[config.mk]
export PLATFORM = ihp-sg13g2
export DESIGN_NAME = ps2_key_event_scheduler
export DESIGN_NICKNAME = d
export VERILOG_FILES = /design/src/rtl/ps2_event_pkg.sv /design/src/rtl/ps2_event_fifo.sv /design/src/rtl/ps2_key_event_scheduler.sv
export SDC_FILE = /design/constraint.sdc
export NUM_CORES = 1
export LEC_CHECK = 0
export BUFFER_PORTS_ARGS = -buffer_cell sg13g2_buf_4
export CORE_ASPECT_RATIO = 0.8
export CORE_UTILIZATION = 25
export CTS_BUF_LIST = sg13g2_buf_2 sg13g2_buf_4 sg13g2_buf_8
export DETAILED_ROUTE_END_ITERATION = 7
export SKIP_LAST_GASP = 1
export SLEW_MARGIN = 20
export SYNTH_ARGS = -nofsm -noshare
export SYNTH_HDL_FRONTEND = slang
export SYNTH_HIERARCHICAL = 1
export SYNTH_SLANG_ARGS = --single-unit
[constraint.sdc]
create_clock -name clock -period 2.4 [get_ports clock]
set_clock_uncertainty 0.2 [all_clocks]
set_input_delay 0.24 -clock clock [delete_from_list [all_inputs] [get_ports clock]]
set_output_delay 0.24 -clock clock [all_outputs]
set_load 0.03 [all_outputs]
[src/rtl/ps2_event_pkg.sv]
// Shared definitions for the PS/2 key event path: scan-code constants,
// prefix FSM encoding and the 10-bit event word layout.
package ps2_event_pkg;

  localparam logic [7:0] SC_BREAK  = 8'hF0;
  localparam logic [7:0] SC_EXT    = 8'hE0;
  localparam logic [7:0] SC_PAUSE  = 8'hE1;
  localparam logic [7:0] SC_BAT    = 8'hAA;
  localparam logic [7:0] SC_ACK    = 8'hFA;
  localparam logic [7:0] SC_RESEND = 8'hFE;
  localparam logic [7:0] SC_ECHO   = 8'hEE;

  localparam int EVENT_W = 10;

  typedef enum logic [1:0] {
    ST_IDLE,
    ST_GOT_E0,
    ST_GOT_F0,
    ST_GOT_E0F0
  } prefix_state_t;

  typedef struct packed {
    logic       rel;
    logic       ext;
    logic [7:0] code;
  } event_word_t;

  // Keyboard status/control bytes that never describe a key when seen unprefixed.
  function automatic logic is_ignored_byte(input logic [7:0] b);
    return (b == SC_PAUSE) || (b == SC_BAT) || (b == SC_ACK) ||
           (b == SC_RESEND) || (b == SC_ECHO);
  endfunction

endpackage

[src/rtl/ps2_event_fifo.sv]
// Synchronous FIFO with head-of-queue visibility, usable by any keyboard
// consumer. Push is accepted when full only if a pop happens on the same edge.
module ps2_event_fifo #(
  parameter int DEPTH = 4,
  parameter int WIDTH = 10
) (
  input  logic                   clock,
  input  logic                   reset,
  input  logic                   i_push,
  input  logic [WIDTH-1:0]       i_data,
  input  logic                   i_pop,
  output logic [WIDTH-1:0]       o_head,
  output logic                   o_full,
  output logic                   o_empty,
  output logic [$clog2(DEPTH):0] o_count
);

  localparam int PTR_W = $clog2(DEPTH);
  localparam int CNT_W = PTR_W + 1;
  localparam logic [PTR_W-1:0] PTR_ONE = 1;
  localparam logic [CNT_W-1:0] CNT_ONE = 1;
  localparam logic [CNT_W-1:0] CNT_FULL = CNT_W'(DEPTH);

  logic [WIDTH-1:0] r_mem [DEPTH];
  logic [PTR_W-1:0] r_wr_ptr;
  logic [PTR_W-1:0] r_rd_ptr;
  logic [CNT_W-1:0] r_count;
  logic             w_push_ok;
  logic             w_pop_ok;

  assign o_full    = (r_count == CNT_FULL);
  assign o_empty   = (r_count == '0);
  assign o_count   = r_count;
  assign o_head    = r_mem[r_rd_ptr];
  assign w_pop_ok  = i_pop & ~o_empty;
  assign w_push_ok = i_push & (~o_full | w_pop_ok);

  always_ff @(posedge clock) begin
    if (w_push_ok) begin
      r_mem[r_wr_ptr] <= i_data;
    end
  end

  // Power-of-two depth lets the pointers wrap by plain overflow.
  always_ff @(posedge clock) begin
    if (reset) begin
      r_wr_ptr <= '0;
      r_rd_ptr <= '0;
      r_count  <= '0;
    end else begin
      if (w_push_ok) r_wr_ptr <= r_wr_ptr + PTR_ONE;
      if (w_pop_ok)  r_rd_ptr <= r_rd_ptr + PTR_ONE;
      case ({w_push_ok, w_pop_ok})
        2'b10:   r_count <= r_count + CNT_ONE;
        2'b01:   r_count <= r_count - CNT_ONE;
        default: r_count <= r_count;
      endcase
    end
  end

endmodule

[src/rtl/ps2_key_event_scheduler.sv]
// Turns the raw PS/2 scan-code byte stream into exactly-once press/release
// events, suppressing typematic repeats, and queues them for a consumer.
module ps2_key_event_scheduler
  import ps2_event_pkg::*;
#(
  parameter int FIFO_DEPTH = 4,
  parameter int HELD_SLOTS = 4
) (
  input  logic       clock,
  input  logic       reset,
  input  logic       byte_valid,
  input  logic [7:0] byte_in,
  input  logic       event_ready,
  output logic       event_valid,
  output logic [7:0] event_code,
  output logic       event_ext,
  output logic       event_release,
  output logic       overflow,
  output logic [2:0] held_count
);

  prefix_state_t r_state;

  logic       w_key_event;
  logic       w_is_break;
  logic       w_is_ext;
  logic [8:0] w_key;
  logic       w_make;
  logic       w_break;
  logic       w_insert;
  logic       w_push;

  always_comb begin
    w_key_event = 1'b0;
    w_is_break  = 1'b0;
    w_is_ext    = 1'b0;
    if (byte_valid && (byte_in != SC_EXT) && (byte_in != SC_BREAK)) begin
      case (r_state)
        ST_IDLE:     w_key_event = ~is_ignored_byte(byte_in);
        ST_GOT_E0:   begin w_key_event = 1'b1; w_is_ext = 1'b1; end
        ST_GOT_F0:   begin w_key_event = 1'b1; w_is_break = 1'b1; end
        ST_GOT_E0F0: begin w_key_event = 1'b1; w_is_ext = 1'b1; w_is_break = 1'b1; end
        default:     w_key_event = 1'b0;
      endcase
    end
  end

  assign w_key   = {w_is_ext, byte_in};
  assign w_make  = w_key_event & ~w_is_break;
  assign w_break = w_key_event & w_is_break;

  always_ff @(posedge clock) begin
    if (reset) begin
      r_state <= ST_IDLE;
    end else if (byte_valid) begin
      case (r_state)
        ST_IDLE: begin
          if (byte_in == SC_EXT)        r_state <= ST_GOT_E0;
          else if (byte_in == SC_BREAK) r_state <= ST_GOT_F0;
          else                          r_state <= ST_IDLE;
        end
        ST_GOT_E0: begin
          if (byte_in == SC_BREAK)      r_state <= ST_GOT_E0F0;
          else if (byte_in == SC_EXT)   r_state <= ST_GOT_E0;
          else                          r_state <= ST_IDLE;
        end
        ST_GOT_F0: begin
          if (byte_in == SC_EXT)        r_state <= ST_GOT_E0F0;
          else if (byte_in == SC_BREAK) r_state <= ST_GOT_F0;
          else                          r_state <= ST_IDLE;
        end
        ST_GOT_E0F0: begin
          if ((byte_in == SC_EXT) || (byte_in == SC_BREAK)) r_state <= ST_GOT_E0F0;
          else                                              r_state <= ST_IDLE;
        end
        default: r_state <= ST_IDLE;
      endcase
    end
  end

  // Held-key table: a make of a tracked key is a typematic repeat.
  logic [HELD_SLOTS-1:0] r_slot_valid;
  logic [8:0]            r_slot_key [HELD_SLOTS];
  logic [HELD_SLOTS-1:0] w_hit;
  logic [HELD_SLOTS-1:0] w_ins_onehot;
  logic [HELD_SLOTS-1:0] w_slot_valid_next;
  logic [HELD_SLOTS:0]   w_free_below;
  logic [2:0]            w_held_next;
  logic [2:0]            r_held_count;

  assign w_free_below[0] = 1'b0;

  for (genvar gi = 0; gi < HELD_SLOTS; gi++) begin : g_slot
    assign w_hit[gi]             = r_slot_valid[gi] && (r_slot_key[gi] == w_key);
    assign w_ins_onehot[gi]      = ~r_slot_valid[gi] & ~w_free_below[gi];
    assign w_free_below[gi+1]    = w_free_below[gi] | ~r_slot_valid[gi];
    assign w_slot_valid_next[gi] = (r_slot_valid[gi] | (w_insert & w_ins_onehot[gi]))
                                   & ~(w_break & w_hit[gi]);
  end

  // A full table leaves w_ins_onehot zero, so the press is emitted untracked.
  assign w_insert = w_make & ~(|w_hit);
  assign w_push   = w_insert | w_break;

  always_comb begin
    w_held_next = '0;
    for (int i = 0; i < HELD_SLOTS; i++) begin
      w_held_next = w_held_next + {2'b00, w_slot_valid_next[i]};
    end
  end

  always_ff @(posedge clock) begin
    if (reset) begin
      r_slot_valid <= '0;
      r_held_count <= '0;
      for (int i = 0; i < HELD_SLOTS; i++) r_slot_key[i] <= '0;
    end else begin
      r_slot_valid <= w_slot_valid_next;
      r_held_count <= w_held_next;
      for (int i = 0; i < HELD_SLOTS; i++) begin
        if (w_insert && w_ins_onehot[i]) r_slot_key[i] <= w_key;
      end
    end
  end

  event_word_t                 w_push_word;
  event_word_t                 w_head;
  logic [EVENT_W-1:0]          w_head_bits;
  logic                        w_full;
  logic                        w_empty;
  logic [$clog2(FIFO_DEPTH):0] w_fifo_count;
  logic                        w_pop;
  logic                        r_overflow;

  assign w_push_word = '{rel: w_is_break, ext: w_is_ext, code: byte_in};
  assign w_head      = event_word_t'(w_head_bits);
  assign w_pop       = event_ready & (w_fifo_count != '0);

  ps2_event_fifo #(
    .DEPTH (FIFO_DEPTH),
    .WIDTH (EVENT_W)
  ) u_fifo (
    .clock   (clock),
    .reset   (reset),
    .i_push  (w_push),
    .i_data  (w_push_word),
    .i_pop   (w_pop),
    .o_head  (w_head_bits),
    .o_full  (w_full),
    .o_empty (w_empty),
    .o_count (w_fifo_count)
  );

  always_ff @(posedge clock) begin
    if (reset) begin
      r_overflow <= 1'b0;
    end else if (w_push && w_full && !w_pop) begin
      r_overflow <= 1'b1;
    end
  end

  // Head fields are masked while empty so stale storage never shows.
  assign event_valid   = ~w_empty;
  assign event_code    = w_empty ? 8'h00 : w_head.code;
  assign event_ext     = ~w_empty & w_head.ext;
  assign event_release = ~w_empty & w_head.rel;
  assign overflow      = r_overflow;
  assign held_count    = r_held_count;

endmodule

==> results of run 1 <==
==> synthesized netlist by cell type (9+ instances only) <==
library cell	count
dfrbpq_1	95
mux2_1	54
nor2b_1	33
nand2_1	27
nor2_1	22
nand2b_1	21
o21ai_1	21
xnor2_1	21
xor2_1	21
a21oi_1	18
inv_1	12
nor3_1	12
mux4_1	10
buf_8	9
nand3_1	9
==> sequential cells by signal, summed over array words and instances (netlist names), named ones only <==
signal           flops
u_fifo/r_rd_ptr      2
u_fifo/r_wr_ptr      2
u_fifo/o_count       3
r_slot_valid         4
overflow             1
held_count           3
r_slot_key          36
u_fifo/r_mem        40
r_state              2
==> what timing repair did <==
action                                  4_1_cts  5_1_grt
endpoints found under the setup margin        0        0
endpoints found under the hold margin         2        0
setup buffers                                 0        0
hold buffers                                  1        0
==> critical path: stages (launching register included) <==
cell and delay (ps):
dfrbpq_1 190, xor2_1 100, nor4_1 310, nand4_1 220, and4_1 150, a22oi_1 130
buf_1 210, o21ai_1 220, xnor2_1 150, xnor2_1 100, nor2_1 60
==> report_power, final <==
| part | switching, mW | internal, mW |
|---|---|---|
| Sequential | 0.0886 | 2.49 |
| Combinational | 0.204 | 0.286 |
| Clock | 0.389 | 0.517 |
| Total | 0.682 | 3.29 |
==> cell type report <==
| class | instances | area [um^2] |
|---|---|---|
| sequential | 95 | 4650 |
| timing repair buffer | 79 | 851 |
| fill | 2431 | 25800 |
| clock buffer | 17 | 401 |
| inverter | 13 | 72.6 |
| multi-input combinational | 333 | 4180 |
| clock inverter | 1 | 5.44 |
| tie | 95 | 689 |
==> how the worst min path moves through the flow <==
stage / endpoint / slack [ps] / cells after the start
final: r_slot_key[1][7]$_SDFFCE_PN0P_ / 20 / 3
after global routing: r_slot_key[1][6]$_SDFFCE_PN0P_ / 3 / 3
after CTS: r_slot_key[1][6]$_SDFFCE_PN0P_ / 4 / 3
after detailed placement: overflow$_SDFFE_PP0P_ / 80 / 2
after global placement: overflow$_SDFFE_PP0P_ / 80 / 2
after floorplan: r_state[1]$_SDFFE_PP0P_ / 70 / 2
==> stage by stage <==
step	cells	total power [mW]	hold slack, ps
2_1_floorplan	563	2.96	72.5
3_3_place_gp	614	3.09	79.6
3_5_place_dp	614	3.09	83.5
4_1_cts	633	4.01	3.65
5_1_grt	633	4.12	3.49
6_report	633	3.98	19.7
==> cells by family after synthesis <==
| kind of cell | share of synthesized area (%) |
|---|---|
| flops | 49.8 |
| mux | 15.4 |
| simple gates | 17.5 |
| other cells | 0.155 |
| compound gates | 5.38 |
| buf+inv | 5.28 |
| xor+xnor | 6.52 |
==> layer usage <==
metal	GRT usage (%)	wire length (um)	part of all wire, %
Metal5	0	0	0
Metal4	0	91	0.58
Metal3	8.04	8090	51
Metal2	8.89	7590	48
==> impl_metrics.toml, run 1 <==
[outcome]
outcome = "complete, but fails checks"
violations = "fanout limit"

[routing]
ant_nets = 0
via_count = 3517
wl_mm = 15.8
vias_per_cell = 5.56
dr.pass1.iters = 4
drt-wirelength-per-cell_um = 24.9
drtIter0Drc = 162
drc = 0

[grt]
grt_max_degree = 17
grt_overflow = 0
antenna_found_initial = 0
gr-usage-all-layers_pct = 4.22
grt_first_pass_wirelength_mm = 25.2
grt_pass1_vias = 3870

[worst_setup_path]
arrival_ps = 2070
ff2ff_path_depth = 10
endpoint_kind = "flip-flop"
rrSetupSlack_ps = 230
timing.rr.end = "held_count[0]$_SDFF_PP0_"
crit_fanout = 8
reg2reg_from = "r_slot_key[2][0]$_SDFFCE_PN0P_"
critPathLaunch = "r_slot_key[2][0]$_SDFFCE_PN0P_"
path_class = "reg -> reg"
setup.worst_path.end = "held_count[0]$_SDFF_PP0_"
required_ps = 2300
worst_setup_path_start_kind = "flip-flop"

[timing]
drv_slew = 0
period_minus_slack_ps = 2170
final.setup.worst_slack_ps = 229
setup_viol = 0
fin_crit_sh_pct = 90.5
timing.fmax_mhz = 461
slew_headroom_pct = 82.1
tns_ps = 0
grt_setup_unrepaired = "false"
fanout_violations = 1
finalHoldViolations = 0
tightest_slew_ps = 449

[die]
dieHeight_um = 208
core_area_mm2 = 0.0367
io_pins = 27
start_util_pct = 25.5
rows = 45
tap_cells = 0
die_x_um = 251
die-area_mm2 = 0.0522

[yosys]
synth_top_area_share_pct = 49.8
netlist_area_mm2 = 0.00935
ys_seq_elements = 95
synth_seq_area_share_pct = 49.8
yosys-top-cells-area = "dfrbpq_1, mux2_1, mux4_1"
yosysUniqueCellTypes = 40
yosys.area.top_type = "dfrbpq_1"
synth_ff_type = "dfrbpq_1"
synth_warnings = 4
syn_inst = 470
avgSynthCellArea_um2 = 19.9

[layout]
area_growth_pct = 16.2
post-route-util_pct = 29.6
layout-drive-gt1-share_pct = 11.5
diodes = 0
final_cell_mix = "dfrbpq_1, tiehi, mux2_1, buf_1, nor2b_1"
nets = 646
postLayoutCellArea_mm2 = 0.0109

[power]
pwr_density_cell_mw_per_mm2 = 366
ir_worst_vdd_mv = 22.3
leakagePower_nw = 1660

[worst_hold_path]
hold_start = "byte_in[7]"
hold_path.class = "in -> reg"

[job]
cap_violations = 0

[clock_network]
cts_inserted_buffers = 17
cts_resized = 0
cts.sinks = 95
clockBufferDepth = 2
root_buffer = "buf_8"
cts_tree = "done"
htreeDepth = 4
clk_latency_ps = 230
clkSlewWorstSetupHoldPaths_ps = 30

[placed_design]
gp_congestion = 0.450
dp_hpwl_mm = 12.1
dpl_cell_area_mm2 = 0.0104
port_buffers = 26
dp_slack_ps = 6.00
No activity file was read; power rests on OpenSTA's default activity.
==> run 2, diff against run 1 <==
--- a/config.mk
+++ b/config.mk
@@ -9,2 +9,3 @@
 export CORE_ASPECT_RATIO = 0.8
+export CORE_MARGIN = 20
 export CORE_UTILIZATION = 25
==> constraint.sdc (replaced) <==
create_clock -name clock -period 2.4 [get_ports clock]
set_clock_uncertainty 0.2 [all_clocks]
set_input_delay 0.36 -clock clock [delete_from_list [all_inputs] [get_ports clock]]
set_output_delay 0.36 -clock clock [all_outputs]
set_load 0.03 [all_outputs]
==> impl_metrics.toml, run 2 (synthesized netlist as in run 1, its figures left out) <==
[die]
die-area_mm2 = 0.0545
die_x_um = 256
start_util_pct = 25.4
io_pins = 27
core_area_mm2 = 0.0367
tap_cells = 0
rows = 45
dieHeight_um = 213

[clock_network]
cts_resized = 0
cts_inserted_buffers = 17
clk_latency_ps = 230
htreeDepth = 4
cts.sinks = 95
postCtsSetupRepairBufs = 0
clkSlewWorstSetupHoldPaths_ps = 30
cts_tree = "done"
root_buffer = "buf_8"
hold_buffers = 0
clockBufferDepth = 2

[routing]
metal2_length_mm = 8.07
dr_wl_metal3_mm = 7.81
wl_mm = 16.1
dr.pass1.iters = 4
ant_nets = 0
drc = 0
drtIter0Drc = 102
via_count = 3590
drt-wirelength-per-cell_um = 24.9
vias_per_cell = 5.57
wl_metal4_um = 191

[layout]
nets = 658
top_register = "u_fifo/r_mem"
layout-drive-gt1-share_pct = 11.8
final_cell_mix = "dfrbpq_1, tiehi, mux2_1, buf_1, nor2b_1"
reg.largest.list = "u_fifo/r_mem: 40 flops, r_slot_key: 36 flops, r_slot_valid: 4 flops"
post-route-util_pct = 29.9
area_growth_pct = 17.5
fin_cells = 645
postLayoutCellArea_mm2 = 0.0110
nFillCells = 2414
largest_reg_flops = 40
diodes = 0

[timing]
tightest_slew_ps = 439
finalHoldViolations = 0
slew_headroom_pct = 82.5
tns_ps = 0
drv_slew = 0
setup_viol = 0
period_minus_slack_ps = 2140
fin_crit_sh_pct = 89.0
timing.fmax_mhz = 468
fanout_violations = 1
grt_setup_unrepaired = "false"

[worst_hold_path]
hold_path.class = "reg -> reg"
min_to = "overflow$_SDFFE_PP0P_"
hold_path_depth = 2
hold_start = "overflow$_SDFFE_PP0P_"

[worst_setup_path]
endpoint_kind = "flip-flop"
cp_slowest_stage_delay_ps = 240
path_buf_inv = 3
rrSetupSlack_ps = 320
required_ps = 2310
cpMostUsedCell = "xnor2_1"
arrival_ps = 2040
timing.rr.end = "held_count[0]$_SDFF_PP0_"
worst_setup_path_start_kind = "primary input"
crit_family = "simple AND/OR/NAND/NOR gates"
path_class = "in -> reg"
crit_fanout = 7
crit_path_cell_trace = "buf_4 > buf_8 > xor2_1 > nor4_1 > nand4_1 > and4_1 > a22oi_1 > buf_1 > o21ai_1 > xnor2_1 > xnor2_1 > nor2_1"
ff2ff_path_depth = 10
reg2reg_from = "r_slot_key[2][0]$_SDFFCE_PN0P_"
critPathSlowestCell = "nor4_1"

[placed_design]
dpl_cell_area_mm2 = 0.0106
gp_congestion = 0.459
dp_hpwl_mm = 12.6
placedCellCount = 627
port_buffers = 26

[power]
pwr-share-comb_pct = 12.4
ir_worst_vdd_mv = 4.90
pwr_density_cell_mw_per_mm2 = 363
leakagePower_nw = 1660
clkPwrFrac_pct = 22.8
p_sw_share_pct = 17.2
p_int_mw = 3.30
p_seq_share_pct = 64.8
p_sw_uw = 686

[job]
cap_violations = 0

[grt]
grt_first_pass_wirelength_mm = 25.4
grt_max_degree = 17
grt_overflow = 0
grt_pass1_vias = 3980
antenna_found_initial = 0
gr-usage-all-layers_pct = 4.08

[outcome]
violations = "fanout limit"
outcome = "complete, but fails checks"
run 2: area by class of cell:
cell class	instances	area [um^2]	area share [%]
clock buffer	17	401	3.65
sequential	95	4650	42.4
multi-input combinational	333	4180	38.1
inverter	13	72.6	0.661
tie	95	689	6.28
clock inverter	1	5.44	0.0496
timing repair buffer	91	973	8.86
run 2: how the worst max path moves through the flow:
stage	from	end	slack [ps]	cells after the start
5_1_grt	byte_in[5]	held_count[0]$_SDFF_PP0_	110	12
6_report	byte_in[5]	held_count[0]$_SDFF_PP0_	260	12
4_1_cts	byte_in[0]	held_count[1]$_SDFF_PP0_	260	11
2_1_floorplan	byte_in[6]	u_fifo/r_mem[1][9]$_DFFE_PP_	160	13
3_3_place_gp	byte_in[5]	held_count[0]$_SDFF_PP0_	40	12
3_5_place_dp	byte_in[5]	held_count[0]$_SDFF_PP0_	40	12
run 2: metrics by stage:
stage	hold WS, ps	setup slack, ps	power (mW)
finish	91.0	264	3.99
global route	78.7	110	4.15
CTS	84.7	261	4.02
detailed placement	85.4	39.7	3.10
global placement	82.6	36.2	3.10
floorplan	72.5	159	2.96
run 2: worst min-delay path: stages, from the launching register on:
cell and delay, ps:
dfrbpq_1 180, a21oi_1 40, nor2_1 30
run 2: layer usage:
layer	share of wire [%]	up-vias	global-route usage [%]
Metal5	0.019	-	0
Metal4	1.2	2	0.0966
Metal3	49	30	7.38
Metal2	50	1583	9.02
Metal1	-	1975	-
run 2: power groups by stage:
| stage | combinational [mW] | sequential [mW] | clock, mW |
|---|---|---|---|
| after floorplan | 0.386 | 2.57 | 0 |
| after global placement | 0.492 | 2.60 | 0 |
| after detailed placement | 0.496 | 2.61 | 0 |
| after CTS | 0.500 | 2.59 | 0.935 |
| after global routing | 0.543 | 2.60 | 1.00 |
| final | 0.496 | 2.58 | 0.908 |
